$ cat src/rtl/pc_fetch_ctrl.sv
// Program-counter and instruction-fetch sequencer: IDLE -> REQ -> WAIT -> EXEC loop with branch redirect.
// Optional misaligned-branch-target trap is enabled by defining PC_MISALIGN_TRAP_EN.
module pc_fetch_ctrl #(
  parameter int              XLEN     = 32,
  parameter logic [XLEN-1:0] RESET_PC = 32'h0000_0000,
  parameter logic [XLEN-1:0] TRAP_VEC = 32'h0000_0100
) (
  input  logic            clk,
  input  logic            rst_n,
  input  logic            take_branch,
  input  logic [XLEN-1:0] imm,
  input  logic            stall,
  output logic            imem_req_valid,
  input  logic            imem_req_ready,
  output logic [XLEN-1:0] imem_addr,
  input  logic            imem_rsp_valid,
  output logic            instr_valid,
  output logic [XLEN-1:0] pc,
  output logic [XLEN-1:0] pc_plus4,
  output logic            trap,
  output logic [XLEN-1:0] bad_addr
);

  typedef enum logic [1:0] {
    IDLE = 2'b00,
    REQ  = 2'b01,
    WAIT = 2'b10,
    EXEC = 2'b11
  } state_t;

`ifdef PC_MISALIGN_TRAP_EN
  localparam logic TRAP_EN = 1'b1;
`else
  // Without the trap the target is loaded as-is and trap/bad_addr stay at their reset value of 0.
  localparam logic TRAP_EN = 1'b0;
`endif

  localparam logic [XLEN-1:0] PC_STEP = {{(XLEN-3){1'b0}}, 3'b100};

  function automatic logic misaligned(input logic [1:0] lsb);
    return (lsb != 2'b00);
  endfunction

  state_t          state_r;
  state_t          state_nxt_s;
  logic [XLEN-1:0] pc_r;
  logic [XLEN-1:0] pc_nxt_s;
  logic [XLEN-1:0] seq_s;
  logic [XLEN-1:0] target_s;
  logic            trap_r;
  logic            trap_nxt_s;
  logic [XLEN-1:0] bad_addr_r;
  logic [XLEN-1:0] bad_nxt_s;
  logic            req_valid_r;
  logic            instr_valid_r;

  assign seq_s    = pc_r + PC_STEP;
  assign target_s = pc_r + imm;

  // Next-state and next-PC selection; branch inputs only matter on a non-stalled EXEC cycle.
  always_comb begin
    state_nxt_s = state_r;
    pc_nxt_s    = pc_r;
    trap_nxt_s  = 1'b0;
    bad_nxt_s   = bad_addr_r;
    case (state_r)
      IDLE: state_nxt_s = REQ;
      REQ: begin
        if (imem_req_ready) begin
          state_nxt_s = WAIT;
        end else begin
          state_nxt_s = REQ;
        end
      end
      WAIT: begin
        if (imem_rsp_valid) begin
          state_nxt_s = EXEC;
        end else begin
          state_nxt_s = WAIT;
        end
      end
      EXEC: begin
        if (stall) begin
          state_nxt_s = EXEC;
        end else begin
          state_nxt_s = REQ;
          if (take_branch) begin
            if (TRAP_EN && misaligned(target_s[1:0])) begin
              pc_nxt_s   = TRAP_VEC;
              trap_nxt_s = 1'b1;
              bad_nxt_s  = target_s;
            end else begin
              pc_nxt_s = target_s;
            end
          end else begin
            pc_nxt_s = seq_s;
          end
        end
      end
      default: state_nxt_s = IDLE;
    endcase
  end

  // State, PC and registered handshake/trap outputs.
  always_ff @(posedge clk or negedge rst_n) begin
    if (!rst_n) begin
      state_r       <= IDLE;
      pc_r          <= RESET_PC;
      trap_r        <= 1'b0;
      bad_addr_r    <= '0;
      req_valid_r   <= 1'b0;
      instr_valid_r <= 1'b0;
    end else begin
      state_r       <= state_nxt_s;
      pc_r          <= pc_nxt_s;
      trap_r        <= trap_nxt_s;
      bad_addr_r    <= bad_nxt_s;
      req_valid_r   <= (state_nxt_s == REQ);
      instr_valid_r <= (state_nxt_s == EXEC);
    end
  end

  assign imem_req_valid = req_valid_r;
  assign imem_addr      = pc_r;
  assign instr_valid    = instr_valid_r;
  assign pc             = pc_r;
  assign pc_plus4       = seq_s;
  assign trap           = trap_r;
  assign bad_addr       = bad_addr_r;

endmodule

$ cat config.mk
export PLATFORM = ihp-sg13g2
export DESIGN_NAME = pc_fetch_ctrl
export DESIGN_NICKNAME = d
export VERILOG_FILES = /design/src/rtl/pc_fetch_ctrl.sv
export SDC_FILE = /design/constraint.sdc
export NUM_CORES = 1
export LEC_CHECK = 0
export BUFFER_PORTS_ARGS = -buffer_cell sg13g2_buf_4
export CAP_MARGIN = 25
export CORE_MARGIN = 35
export CORE_UTILIZATION = 50
export DETAILED_ROUTE_END_ITERATION = 6
export GPL_ROUTABILITY_DRIVEN = 0
export PLACE_DENSITY = 0.86
export REMOVE_ABC_BUFFERS = 1
export SLEW_MARGIN = 30
export SYNTH_ARGS = -nofsm -noshare
export SYNTH_HDL_FRONTEND = slang
export SYNTH_SLANG_ARGS = --single-unit
$ cat constraint.sdc
create_clock -name clk -period 7.1 [get_ports clk]
set_input_delay 1.775 -clock clk [delete_from_list [all_inputs] [get_ports clk]]
set_output_delay 1.775 -clock clk [all_outputs]
set_load 0.1 [all_outputs]
==> results of run 1 <==
-- critical path, stage by stage, from the launching register on --
cell and delay, ns:
dfrbpq_1 0.26, nand3_1 0.23, nor4_2 0.36, and4_1 0.31, and4_2 0.24, and2_1 0.15
nand3_1 0.18, nor2_2 0.17, and3_1 0.21, nand2_1 0.08, xnor2_1 0.08, buf_4 0.18
-- registers in the layout, indices dropped and copies added, names as in the netlist --
| name | flops |
|---|---|
| instr_valid | 1 |
| state_r | 2 |
| imem_req_valid | 1 |
| imem_addr | 32 |
-- synth_stat cells, drive strengths merged --
master / n / area (um^2)
buf: 113 / 956
nor2: 78 / 570
nand2: 66 / 479
xnor2: 52 / 755
a21oi: 48 / 435
dfrbpq: 36 / 1760
inv: 33 / 180
o21ai: 32 / 290
xor2: 32 / 464
nand3: 21 / 191
nor3: 21 / 191
and2: 19 / 172
a22oi: 14 / 152
or2: 12 / 109
a221oi: 11 / 160
nand4: 10 / 109
nor2b: 7 / 63.5
a21o: 6 / 76.2
nand2b: 6 / 54.4
nand3b: 5 / 63.5
nor4: 5 / 65.3
and3: 3 / 38.1
mux2: 3 / 54.4
or3: 3 / 38.1
and4: 2 / 30.8
or4: 2 / 29.0
tielo: 1 / 7.26
-- cells by family after synthesis --
kind of cell    after synthesis  synth area share
compound gates              111             0.149
xor+xnor                     84             0.163
buf+inv                     146             0.152
flops                        36             0.235
mux                           3           0.00726
other cells                   1          0.000968
simple gates                260             0.294
-- layout make-up --
| class | count | area [um^2] | area share |
|---|---|---|---|
| multi-input cells | 458 | 4590 | 0.503 |
| repair buffers | 167 | 2190 | 0.240 |
| flip-flops and latches | 36 | 1760 | 0.193 |
| tie cells | 33 | 240 | 0.0263 |
| inverters | 33 | 180 | 0.0197 |
| clock buffers | 9 | 131 | 0.0143 |
| clock inverters | 4 | 21.8 | 0.00239 |
-- routing by layer --
layer | wire length, um | vias to the layer above | global-route usage
Metal3 | 9750 | 170 | 0.123
Metal5 | 17 | - | 0
Metal4 | 961 | 8 | 0.00249
Metal1 | - | 2226 | -
Metal2 | 10600 | 1951 | 0.180
-- power by group through the flow --
stage	registers, mW	logic (mW)	clock network (mW)
2_1_floorplan	1.17	0.790	0
3_3_place_gp	0.500	1.97	0
3_5_place_dp	0.508	2.00	0
4_1_cts	0.505	2.01	0.102
5_1_grt	0.516	2.09	0.111
6_report	0.505	2.00	0.0990
-- worst max path at each step --
stage | end | depth (start not counted)
after global routing | pc_plus4[31] | 11
after floorplan | pc_plus4[31] | 10
after global placement | pc_plus4[31] | 11
final | pc_plus4[31] | 11
after detailed placement | pc_plus4[31] | 11
after CTS | pc_plus4[31] | 11
-- metrics by stage --
step,setup slack (ns),util,total power [mW],area [um^2]
2_1_floorplan,2.01,-,1.96,6770
3_3_place_gp,3.00,0.625,2.47,8960
3_5_place_dp,2.89,0.625,2.51,8960
4_1_cts,2.63,0.636,2.61,9120
5_1_grt,2.38,0.636,2.72,9120
6_report,2.64,0.636,2.60,9120
==> implementation parameters, run 1 <==
Parameter                              Value

Run
  Number of max-cap violations ... 0

Power and ir drop
  Pwr Density ... between 200 and 300 nW/um^2
  Leakage Power ... 385 nW
  Internal Pwr Total ... 987 uW
  Part of the total power dissipated in combinational logic ... 0.768
  Fraction of power consumed by the clock network ... 0.038
  Share of power burned in registers ... 0.194
  Worst vdd rail ir drop ... 4100 uV
  Sw Ratio ... 0.621
  Switching power total ... 1.62 mW

Global routing
  Global-route wire length before repair ... 30.9 mm
  Total global routing track utilization ... 0.0749
  Via count of the first global-routing pass ... between 4k and 5k
  Pin count of the biggest net entering global routing ... 9
  Sum of overflow across all layers after global routing ... 0
  Number of antenna violations at the first check in global routing ... 0

Hold path
  Worst hold path stage count ... 2
  WHS Endpoint ... instr_valid$_DFF_PN0_
  Worst min-delay path category ... reg -> reg
  Worst hold path startpoint ... state_r[1]$_DFF_PN0_

Layout
  Final antenna diode count ... 0
  P&R area growth vs syn ... 21.6%
  Fill cells ... 769
  Most frequent cells in the layout ... buf_4 (144), nor2_1 (77), nand2_1 (66), xnor2_1 (52), a21oi_1 (48)
  Total number of nets in the final design ... between 700 and 800
  Most frequent standard cell in the layout excluding fill and tap cells ... buf_4
  Share of cells above drive strength 1 ... 0.199
  Cell Count, Final, Fillers Out ... 740

Worst setup path
  CP Data Required Time ... about 5.3 ns
  Setup crit start ... imem_addr[4]$_DFFE_PN0P_
  CP Max Fanout ... 7
  R2R depth ... 11
  Register-to-register setup slack ... 4.52 ns
  Data arrival time of the critical path ... about 2.7 ns
  Capture instance of the worst register-to-register path ... imem_addr[30]$_DFFE_PN0P_
  Critical register-to-register path startpoint ... imem_addr[4]$_DFFE_PN0P_
  Crit start category ... register
  Worst setup EP type ... primary output
  Worst Setup Path Type ... reg -> out

Yosys
  Mapped Cells ... between 600 and 700
  Cell area after synthesis ... 7500 um^2
  Post-synthesis sequential element count ... 36
  Count of synthesis-stage warnings from yosys ... 1
  Synth Area per Inst ... about 12 um^2
  Share of the yosys chip area belonging to registers ... 0.235
  Netlist cell types ... 34

Detailed routing
  Post-detailed-route via-to-cell ratio ... 5.89
  Via count ... 4355
  Drt total wl ... ~21 mm
  TritonRoute pass-1 iters ... 5
  Average wire per standard cell ... around 29 um
  Remaining antenna violation count ... 0
  Post-route DRC ... 0
  Starting DRT DRC Count ... 287

STA
  Worst slew pin tran ... approximately 0.36 ns
  Final setup skew ... 0.00899 ns
  Final TNS setup ... 0 ns
  Post-route fraction of the period consumed by the critical path ... 0.628
  Slew HR ... 0.857
  Highest attainable clock frequency ... about 220 MHz
  Setup-failing EPs final ... 0
  Setup repair after global routing missed its margin ... no
  Final min period ... around 4.5 ns
  Max-fanout violation count ... 0
  Hold violation count in the final report ... 0
  Count of final max-slew check failures ... 0
  Final-layout worst hold slack ... between 0.3 and 0.4 ns

Placement
  Count of placed standard cells including taps ... 727
  HPWL after DPL ... 18.4 mm
  Number of buffer cells added on primary ports ... 135

Clock network
  Post-CTS sizing ... 0
  Longest Clk Path Bufs ... 2
  Clock-pin slew of the registers on the worst-case setup and hold paths ... about 0.040 ns
  Post-CTS setup buffer count ... 0
  Total clock sinks ... 36
  Clock tree root driver cell ... buf_4
  CTS tree ... done
  Number of CTS-inserted buffers ... 9
  Latest clock arrival within the worst-skew pair ... around 0.23 ns
  H-tree depth ... 3
  Hold bufs inserted after CTS ... 0

Floorplan
  I/O pin cnt ... 169
  Die footprint ... around 37000 um^2
  Total core area ... 14300 um^2
  Starting density of the core ... 0.523
  Die span in x ... between 150 and 200 um
  Well Taps ... 0
  Rows ... 31
  Die Span Y ... 192 um

Status
  Status ... completed
Power figures use the tool's default switching activity.
==> inputs of run 2 (changes only) <==
--- a/config.mk
+++ b/config.mk
@@ -8,7 +8,7 @@
 export BUFFER_PORTS_ARGS = -buffer_cell sg13g2_buf_4
 export CAP_MARGIN = 25
 export CORE_MARGIN = 35
-export CORE_UTILIZATION = 50
+export CORE_UTILIZATION = 48
 export DETAILED_ROUTE_END_ITERATION = 6
 export GPL_ROUTABILITY_DRIVEN = 0
 export PLACE_DENSITY = 0.86
==> constraint.sdc (replaced) <==
create_clock -name clk -period 3.6 [get_ports clk]
set_input_delay 0.9 -clock clk [delete_from_list [all_inputs] [get_ports clk]]
set_output_delay 0.9 -clock clk [all_outputs]
set_load 0.1 [all_outputs]
==> implementation parameters, run 2 (same netlist as run 1, synthesis figures left out) <==
Parameter                              Value

Worst setup path
  Critical path depth ... 11
  Data arrival time of the critical path ... 2.46 ns
  Slowest stage cell on the critical path ... dfrbpq_1
  Critical register-to-register path startpoint ... imem_addr[6]$_DFFE_PN0P_
  Worst Setup Path Type ... reg -> out
  Register-to-register setup slack ... ~1.1 ns
  Capturing instance or port of the critical path ... pc_plus4[31]
  Worst setup EP type ... primary output
  Cell family with the largest share of critical-path delay ... simple AND/OR/NAND/NOR gates
  CP Data Required Time ... 2.70 ns
  Ordered list of cells on the worst path ... nand3_1 -> nor4_2 -> and4_1 -> and4_2 -> and2_1 -> nand3_1 -> nor2_2 -> and3_1 -> nand2_1 -> xnor2_1 -> buf_4
  Setup crit start ... imem_addr[4]$_DFFE_PN0P_
  Capture instance of the worst register-to-register path ... imem_addr[23]$_DFFE_PN0P_
  CP Max Fanout ... 8
  Worst path most repeated cell ... nand3_1
  Crit start category ... register
  Total buffers and inverters traversed by the critical path ... 1
  Slowest Stage Delay on Critical Path ... 0.27 ns
  R2R depth ... 13

Power and ir drop
  Sw Ratio ... 0.621
  Switching power total ... 3.19 mW
  Pwr Density ... between 500 and 600 nW/um^2
  Part of the total power dissipated in combinational logic ... 0.766
  Internal Pwr Total ... between 1.5 and 2 mW
  Leakage Power ... 423 nW
  Share of power burned in registers ... 0.194
  Worst vdd rail ir drop ... 11700 uV
  Fraction of power consumed by the clock network ... 0.039

Clock network
  Total clock sinks ... 36
  Number of CTS-inserted buffers ... 9
  Clock-pin slew of the registers on the worst-case setup and hold paths ... approximately 0.040 ns
  Latest clock arrival within the worst-skew pair ... 0.23 ns
  CTS tree ... done
  Longest Clk Path Bufs ... 2
  Clock tree root driver cell ... buf_4
  H-tree depth ... 3
  Hold bufs inserted after CTS ... 0

Detailed routing
  WL Metal2 ... 11.1 mm
  Drt total wl ... 21.8 mm
  Post-route DRC ... 0
  WL Metal3 ... 9.67 mm
  Post-detailed-route via-to-cell ratio ... 6.06
  Via count ... between 4k and 5k
  Sum of Metal4 wire segment lengths after detailed routing ... 992 um
  Remaining antenna violation count ... 0
  TritonRoute pass-1 iters ... 4
  Starting DRT DRC Count ... 278
  Top routing layer in use ... Metal4
  Average wire per standard cell ... 29.3 um

STA
  Setup repair after global routing missed its margin ... no
  Highest attainable clock frequency ... 297 MHz
  Setup-failing EPs final ... 0
  Final TNS setup ... 0 ns
  Max-fanout violation count ... 0
  Slew HR ... 0.867
  Hold violation count in the final report ... 0
  Final setup skew ... 0.00579 ns
  Final min period ... roughly 3.4 ns
  Count of final max-slew check failures ... 0
  Post-route fraction of the period consumed by the critical path ... 0.935
  Worst slew pin tran ... approximately 0.33 ns

Global routing
  Number of antenna violations at the first check in global routing ... 0
  Pin count of the biggest net entering global routing ... 9
  Via count of the first global-routing pass ... 4323
  Sum of overflow across all layers after global routing ... 0
  Total global routing track utilization ... 0.0744
  Global-route wire length before repair ... 32.4 mm

Layout
  Multi-input gate area ... 4590 um^2
  Most frequent standard cell in the layout excluding fill and tap cells ... buf_4
  Total number of nets in the final design ... 780
  Largest register FFs ... 32
  Cell Count, Final, Fillers Out ... 744
  Final antenna diode count ... 0
  Sequential Area ... 1760 um^2
  Share of cells above drive strength 1 ... 0.198
  Post-route cell area ... about 9100 um^2
  Fill cells ... roughly 860
  P&R area growth vs syn ... 22.0%
  Most frequent cells in the layout ... buf_4 (144), nor2_1 (77), nand2_1 (66), xnor2_1 (52), a21oi_1 (48)

Hold path
  Worst hold path stage count ... 1
  Worst min-delay path category ... reg -> reg

Floorplan
  I/O pin cnt ... 169
  Starting density of the core ... 0.497
  Die Span Y ... slightly below 200 um
  Die footprint ... 38000 um^2
  Die span in x ... 195 um
  Well Taps ... 0
  Rows ... 32
  Total core area ... roughly 15000 um^2

Placement
  Number of buffer cells added on primary ports ... 135
  HPWL after DPL ... 18.8 mm
  Cell area after placement ... 8990 um^2
  Count of placed standard cells including taps ... 730

Status
  Status ... completed

Run
  Number of max-cap violations ... 0
-- run 2: cell types whose count changed in the layout (fill, tap and decap cells not counted), sizes merged --
cell,delta
buf,+4
-- run 2: metal layers --
metal   vias up  GRT usage
Metal1     2237          -
Metal4        0   0.000112
Metal5        -          0
Metal3      202      0.118
Metal2     2068      0.187
-- run 2: how the worst min path moves through the flow --
stage | from | endpoint | slack, ns
after global placement | imem_addr[10]$_DFFE_PN0P_ | imem_addr[10]$_DFFE_PN0P_ | 0.29
after floorplan | state_r[1]$_DFF_PN0_ | instr_valid$_DFF_PN0_ | 0.29
after detailed placement | imem_addr[10]$_DFFE_PN0P_ | imem_addr[10]$_DFFE_PN0P_ | 0.29
after CTS | imem_addr[10]$_DFFE_PN0P_ | imem_addr[10]$_DFFE_PN0P_ | 0.30
after global routing | imem_addr[10]$_DFFE_PN0P_ | imem_addr[10]$_DFFE_PN0P_ | 0.31
final | imem_addr[10]$_DFFE_PN0P_ | imem_addr[10]$_DFFE_PN0P_ | 0.30
-- run 2: layout make-up --
| cell class | count | share of cell area |
|---|---|---|
| Clock inverter | 4 | 0.00238 |
| Tie cell | 33 | 0.0262 |
| Clock buffer | 9 | 0.0143 |
| Inverter | 33 | 0.0196 |
| Multi-Input combinational cell | 458 | 0.502 |
| Timing Repair Buffer | 171 | 0.243 |
| Sequential cell | 36 | 0.193 |
-- run 2: repair_timing --
| action | 4_1_cts | 5_1_grt |
|---|---|---|
| endpoints found under the setup margin | 0 | 1 |
| resized for setup | 0 | 0 |
| setup buffers | 0 | 1 |
-- run 2: per-stage QoR --
stage           util  power [mW]  hold WS (ns)  worst slack [ns]
2_1_floorplan      -        3.87         0.292            -0.612
3_3_place_gp   0.595        4.88         0.286             0.551
3_5_place_dp   0.595        4.95         0.291             0.447
4_1_cts        0.605        5.16         0.303             0.189
5_1_grt        0.606        5.38         0.311            0.0227
6_report       0.606        5.14         0.302             0.235
-- run 2: worst register-to-register path, stage by stage (launching register included) --
cell and delay [ns]:
dfrbpq_1 0.20, buf_1 0.19, or2_1 0.16, nand4_1 0.14
nand4_1 0.10, a221oi_1 0.18, or4_1 0.30, a221oi_1 0.23
o21ai_1 0.13, a21oi_1 0.22, nand2_1 0.11, a221oi_1 0.14
a221oi_1 0.11, xor2_1 0.12
-- run 2: power by group through the flow --
stage	registers [mW]	logic, mW	clock network (mW)
2_1_floorplan	2.31	1.56	0
3_3_place_gp	0.988	3.89	0
3_5_place_dp	1.00	3.94	0
4_1_cts	0.998	3.96	0.204
5_1_grt	1.02	4.13	0.223
6_report	0.998	3.94	0.203
==> inputs of run 3 (changes only) <==
--- a/config.mk
+++ b/config.mk
@@ -17,3 +17,4 @@
 export SYNTH_ARGS = -nofsm -noshare
 export SYNTH_HDL_FRONTEND = slang
 export SYNTH_SLANG_ARGS = --single-unit
+export TNS_END_PERCENT = 1
==> constraint.sdc (replaced) <==
create_clock -name clk -period 2.9 [get_ports clk]
set_input_delay 0.725 -clock clk [delete_from_list [all_inputs] [get_ports clk]]
set_output_delay 0.725 -clock clk [all_outputs]
set_load 0.1 [all_outputs]
==> implementation parameters, run 3 (same netlist as run 1, synthesis figures left out) <==
Parameter                              Value

Status
  Status ... completed

Layout
  Cell Count, Final, Fillers Out ... 755
  Most frequent standard cell in the layout excluding fill and tap cells ... buf_4
  P&R area growth vs syn ... 23.3%
  Total number of nets in the final design ... roughly 790
  Most frequent cells in the layout ... buf_4 (143), nor2_1 (77), nand2_1 (66), xnor2_1 (52), a21oi_1 (48)
  Share of cells above drive strength 1 ... 0.200
  Final antenna diode count ... 0
  Largest register FFs ... 32

Worst setup path
  Worst setup EP type ... primary output
  Data arrival time of the critical path ... 2.03 ns
  Worst path most repeated cell ... and2_1
  Cell family with the largest share of critical-path delay ... simple AND/OR/NAND/NOR gates
  Register-to-register setup slack ... 0.58 ns
  Capture instance of the worst register-to-register path ... imem_addr[23]$_DFFE_PN0P_
  Total buffers and inverters traversed by the critical path ... 2
  CP Data Required Time ... 2.17 ns
  Critical register-to-register path startpoint ... imem_addr[6]$_DFFE_PN0P_
  Crit start category ... register
  Slowest stage cell on the critical path ... dfrbpq_2
  Slowest Stage Delay on Critical Path ... 0.22 ns
  R2R depth ... 13
  Worst Setup Path Type ... reg -> out
  Ordered list of cells on the worst path ... nand3_1 -> nor4_2 -> and4_1 -> buf_1 -> and2_1 -> and2_1 -> and2_1 -> and2_1 -> xor2_1 -> buf_4
  CP Max Fanout ... 5

Clock network
  Clock tree root driver cell ... buf_4
  H-tree depth ... 3
  Number of CTS-inserted buffers ... 9
  Latest clock arrival within the worst-skew pair ... 0.23 ns
  Longest Clk Path Bufs ... 2
  Hold bufs inserted after CTS ... 0
  CTS tree ... done
  Total clock sinks ... 36
  Clock-pin slew of the registers on the worst-case setup and hold paths ... 0.04 ns

Global routing
  Number of antenna violations at the first check in global routing ... 0
  Sum of overflow across all layers after global routing ... 0
  Metal4 Resource Use GR ... 0.00270
  Metal2 Usage GRT ... 0.180
  Metal3 demand-to-capacity share in global routing ... 0.118
  Global route hottest layer ... Metal2
  Via count of the first global-routing pass ... 4390
  Pin count of the biggest net entering global routing ... 9
  Total global routing track utilization ... 0.0734
  Global-route wire length before repair ... 32.2 mm

Floorplan
  Starting density of the core ... 0.497
  I/O pin cnt ... approximately 170
  Die span in x ... 195 um
  Rows ... 32
  Die Span Y ... 195 um
  Total core area ... 15100 um^2
  Die footprint ... 38000 um^2
  Well Taps ... 0

Detailed routing
  Remaining antenna violation count ... 0
  Post-detailed-route via-to-cell ratio ... 5.85
  Via count ... 4417
  Average wire per standard cell ... 28.3 um
  Drt total wl ... ~21 mm
  TritonRoute pass-1 iters ... 4
  Post-route DRC ... 0
  Starting DRT DRC Count ... ~280

Run
  Number of max-cap violations ... 0

STA
  Final min period ... 2.76 ns
  Final-layout worst hold slack ... between 0.3 and 0.4 ns
  Final TNS setup ... 0 ns
  Final setup skew ... 0.00859 ns
  Setup-failing EPs final ... 0
  Highest attainable clock frequency ... 363 MHz
  Post-route fraction of the period consumed by the critical path ... 0.950
  Max-fanout violation count ... 0
  Slew HR ... 0.889
  Hold violation count in the final report ... 0
  Worst slew pin tran ... between 0.2 and 0.3 ns
  Count of final max-slew check failures ... 0

Hold path
  Worst hold path startpoint ... imem_addr[10]$_DFFE_PN0P_
  WHS Endpoint ... imem_addr[10]$_DFFE_PN0P_
  Worst hold path stage count ... 1
  Worst min-delay path category ... reg -> reg

Placement
  Count of placed standard cells including taps ... 735
  Number of buffer cells added on primary ports ... roughly 140
  HPWL after DPL ... 18.5 mm

Power and ir drop
  Worst vdd rail ir drop ... 11100 uV
  Overall Power ... roughly 6.4 mW
  Leakage Power ... 419 nW
  Pwr Density ... 690 nW/um^2
-- run 3: final cells by class --
type | instances | area (um^2)
tie | 33 | 240
sequential | 36 | 1770
inverter | 33 | 180
clock inverter | 4 | 21.8
multi-input combinational | 458 | 4590
clock buffer | 9 | 131
timing repair buffer | 182 | 2310
fill | 871 | 5860
-- run 3: where the power goes --
| group | switching [mW] | internal (mW) |
|---|---|---|
| Combinational | 3.63 | 1.30 |
| Clock | 0.121 | 0.118 |
| Sequential | 0.194 | 1.02 |
| Total | 3.94 | 2.44 |
-- run 3: metrics by stage --
stage / instance area (um^2) / worst slack, ns / utilization
after floorplan: 6770 / -1.14 / -
after global placement: 9020 / 0.167 / 0.598
after detailed placement: 9020 / 0.0875 / 0.598
after CTS: 9210 / 0.0312 / 0.610
after global routing: 9240 / -0.00330 / 0.612
final: 9240 / 0.145 / 0.612
-- run 3: how the worst max path moves through the flow --
stage / to / depth (start not counted) / start
detailed placement: pc_plus4[31] / 11 / imem_addr[2]$_DFFE_PN0P_
global route: pc_plus4[31] / 11 / imem_addr[6]$_DFFE_PN0P_
floorplan: pc_plus4[31] / 10 / imem_addr[4]$_DFFE_PN0P_
finish: pc_plus4[19] / 10 / imem_addr[6]$_DFFE_PN0P_
global placement: pc_plus4[31] / 11 / imem_addr[2]$_DFFE_PN0P_
CTS: pc_plus4[31] / 11 / imem_addr[2]$_DFFE_PN0P_
-- run 3: what timing repair did --
item | CTS | global route
pin swaps | 2 | 5
resized for setup | 1 | 4
gates cloned | 0 | 0
setup buffers | 3 | 4
endpoints found under the hold margin | 0 | 0
endpoints found under the setup margin | 2 | 6
-- run 3: layer usage --
metal | routed length (um) | up-vias
Metal1 | - | 2261
Metal2 | 10700 | 2004
Metal3 | 9710 | 152
Metal4 | 927 | 0
Metal5 | 0 | -
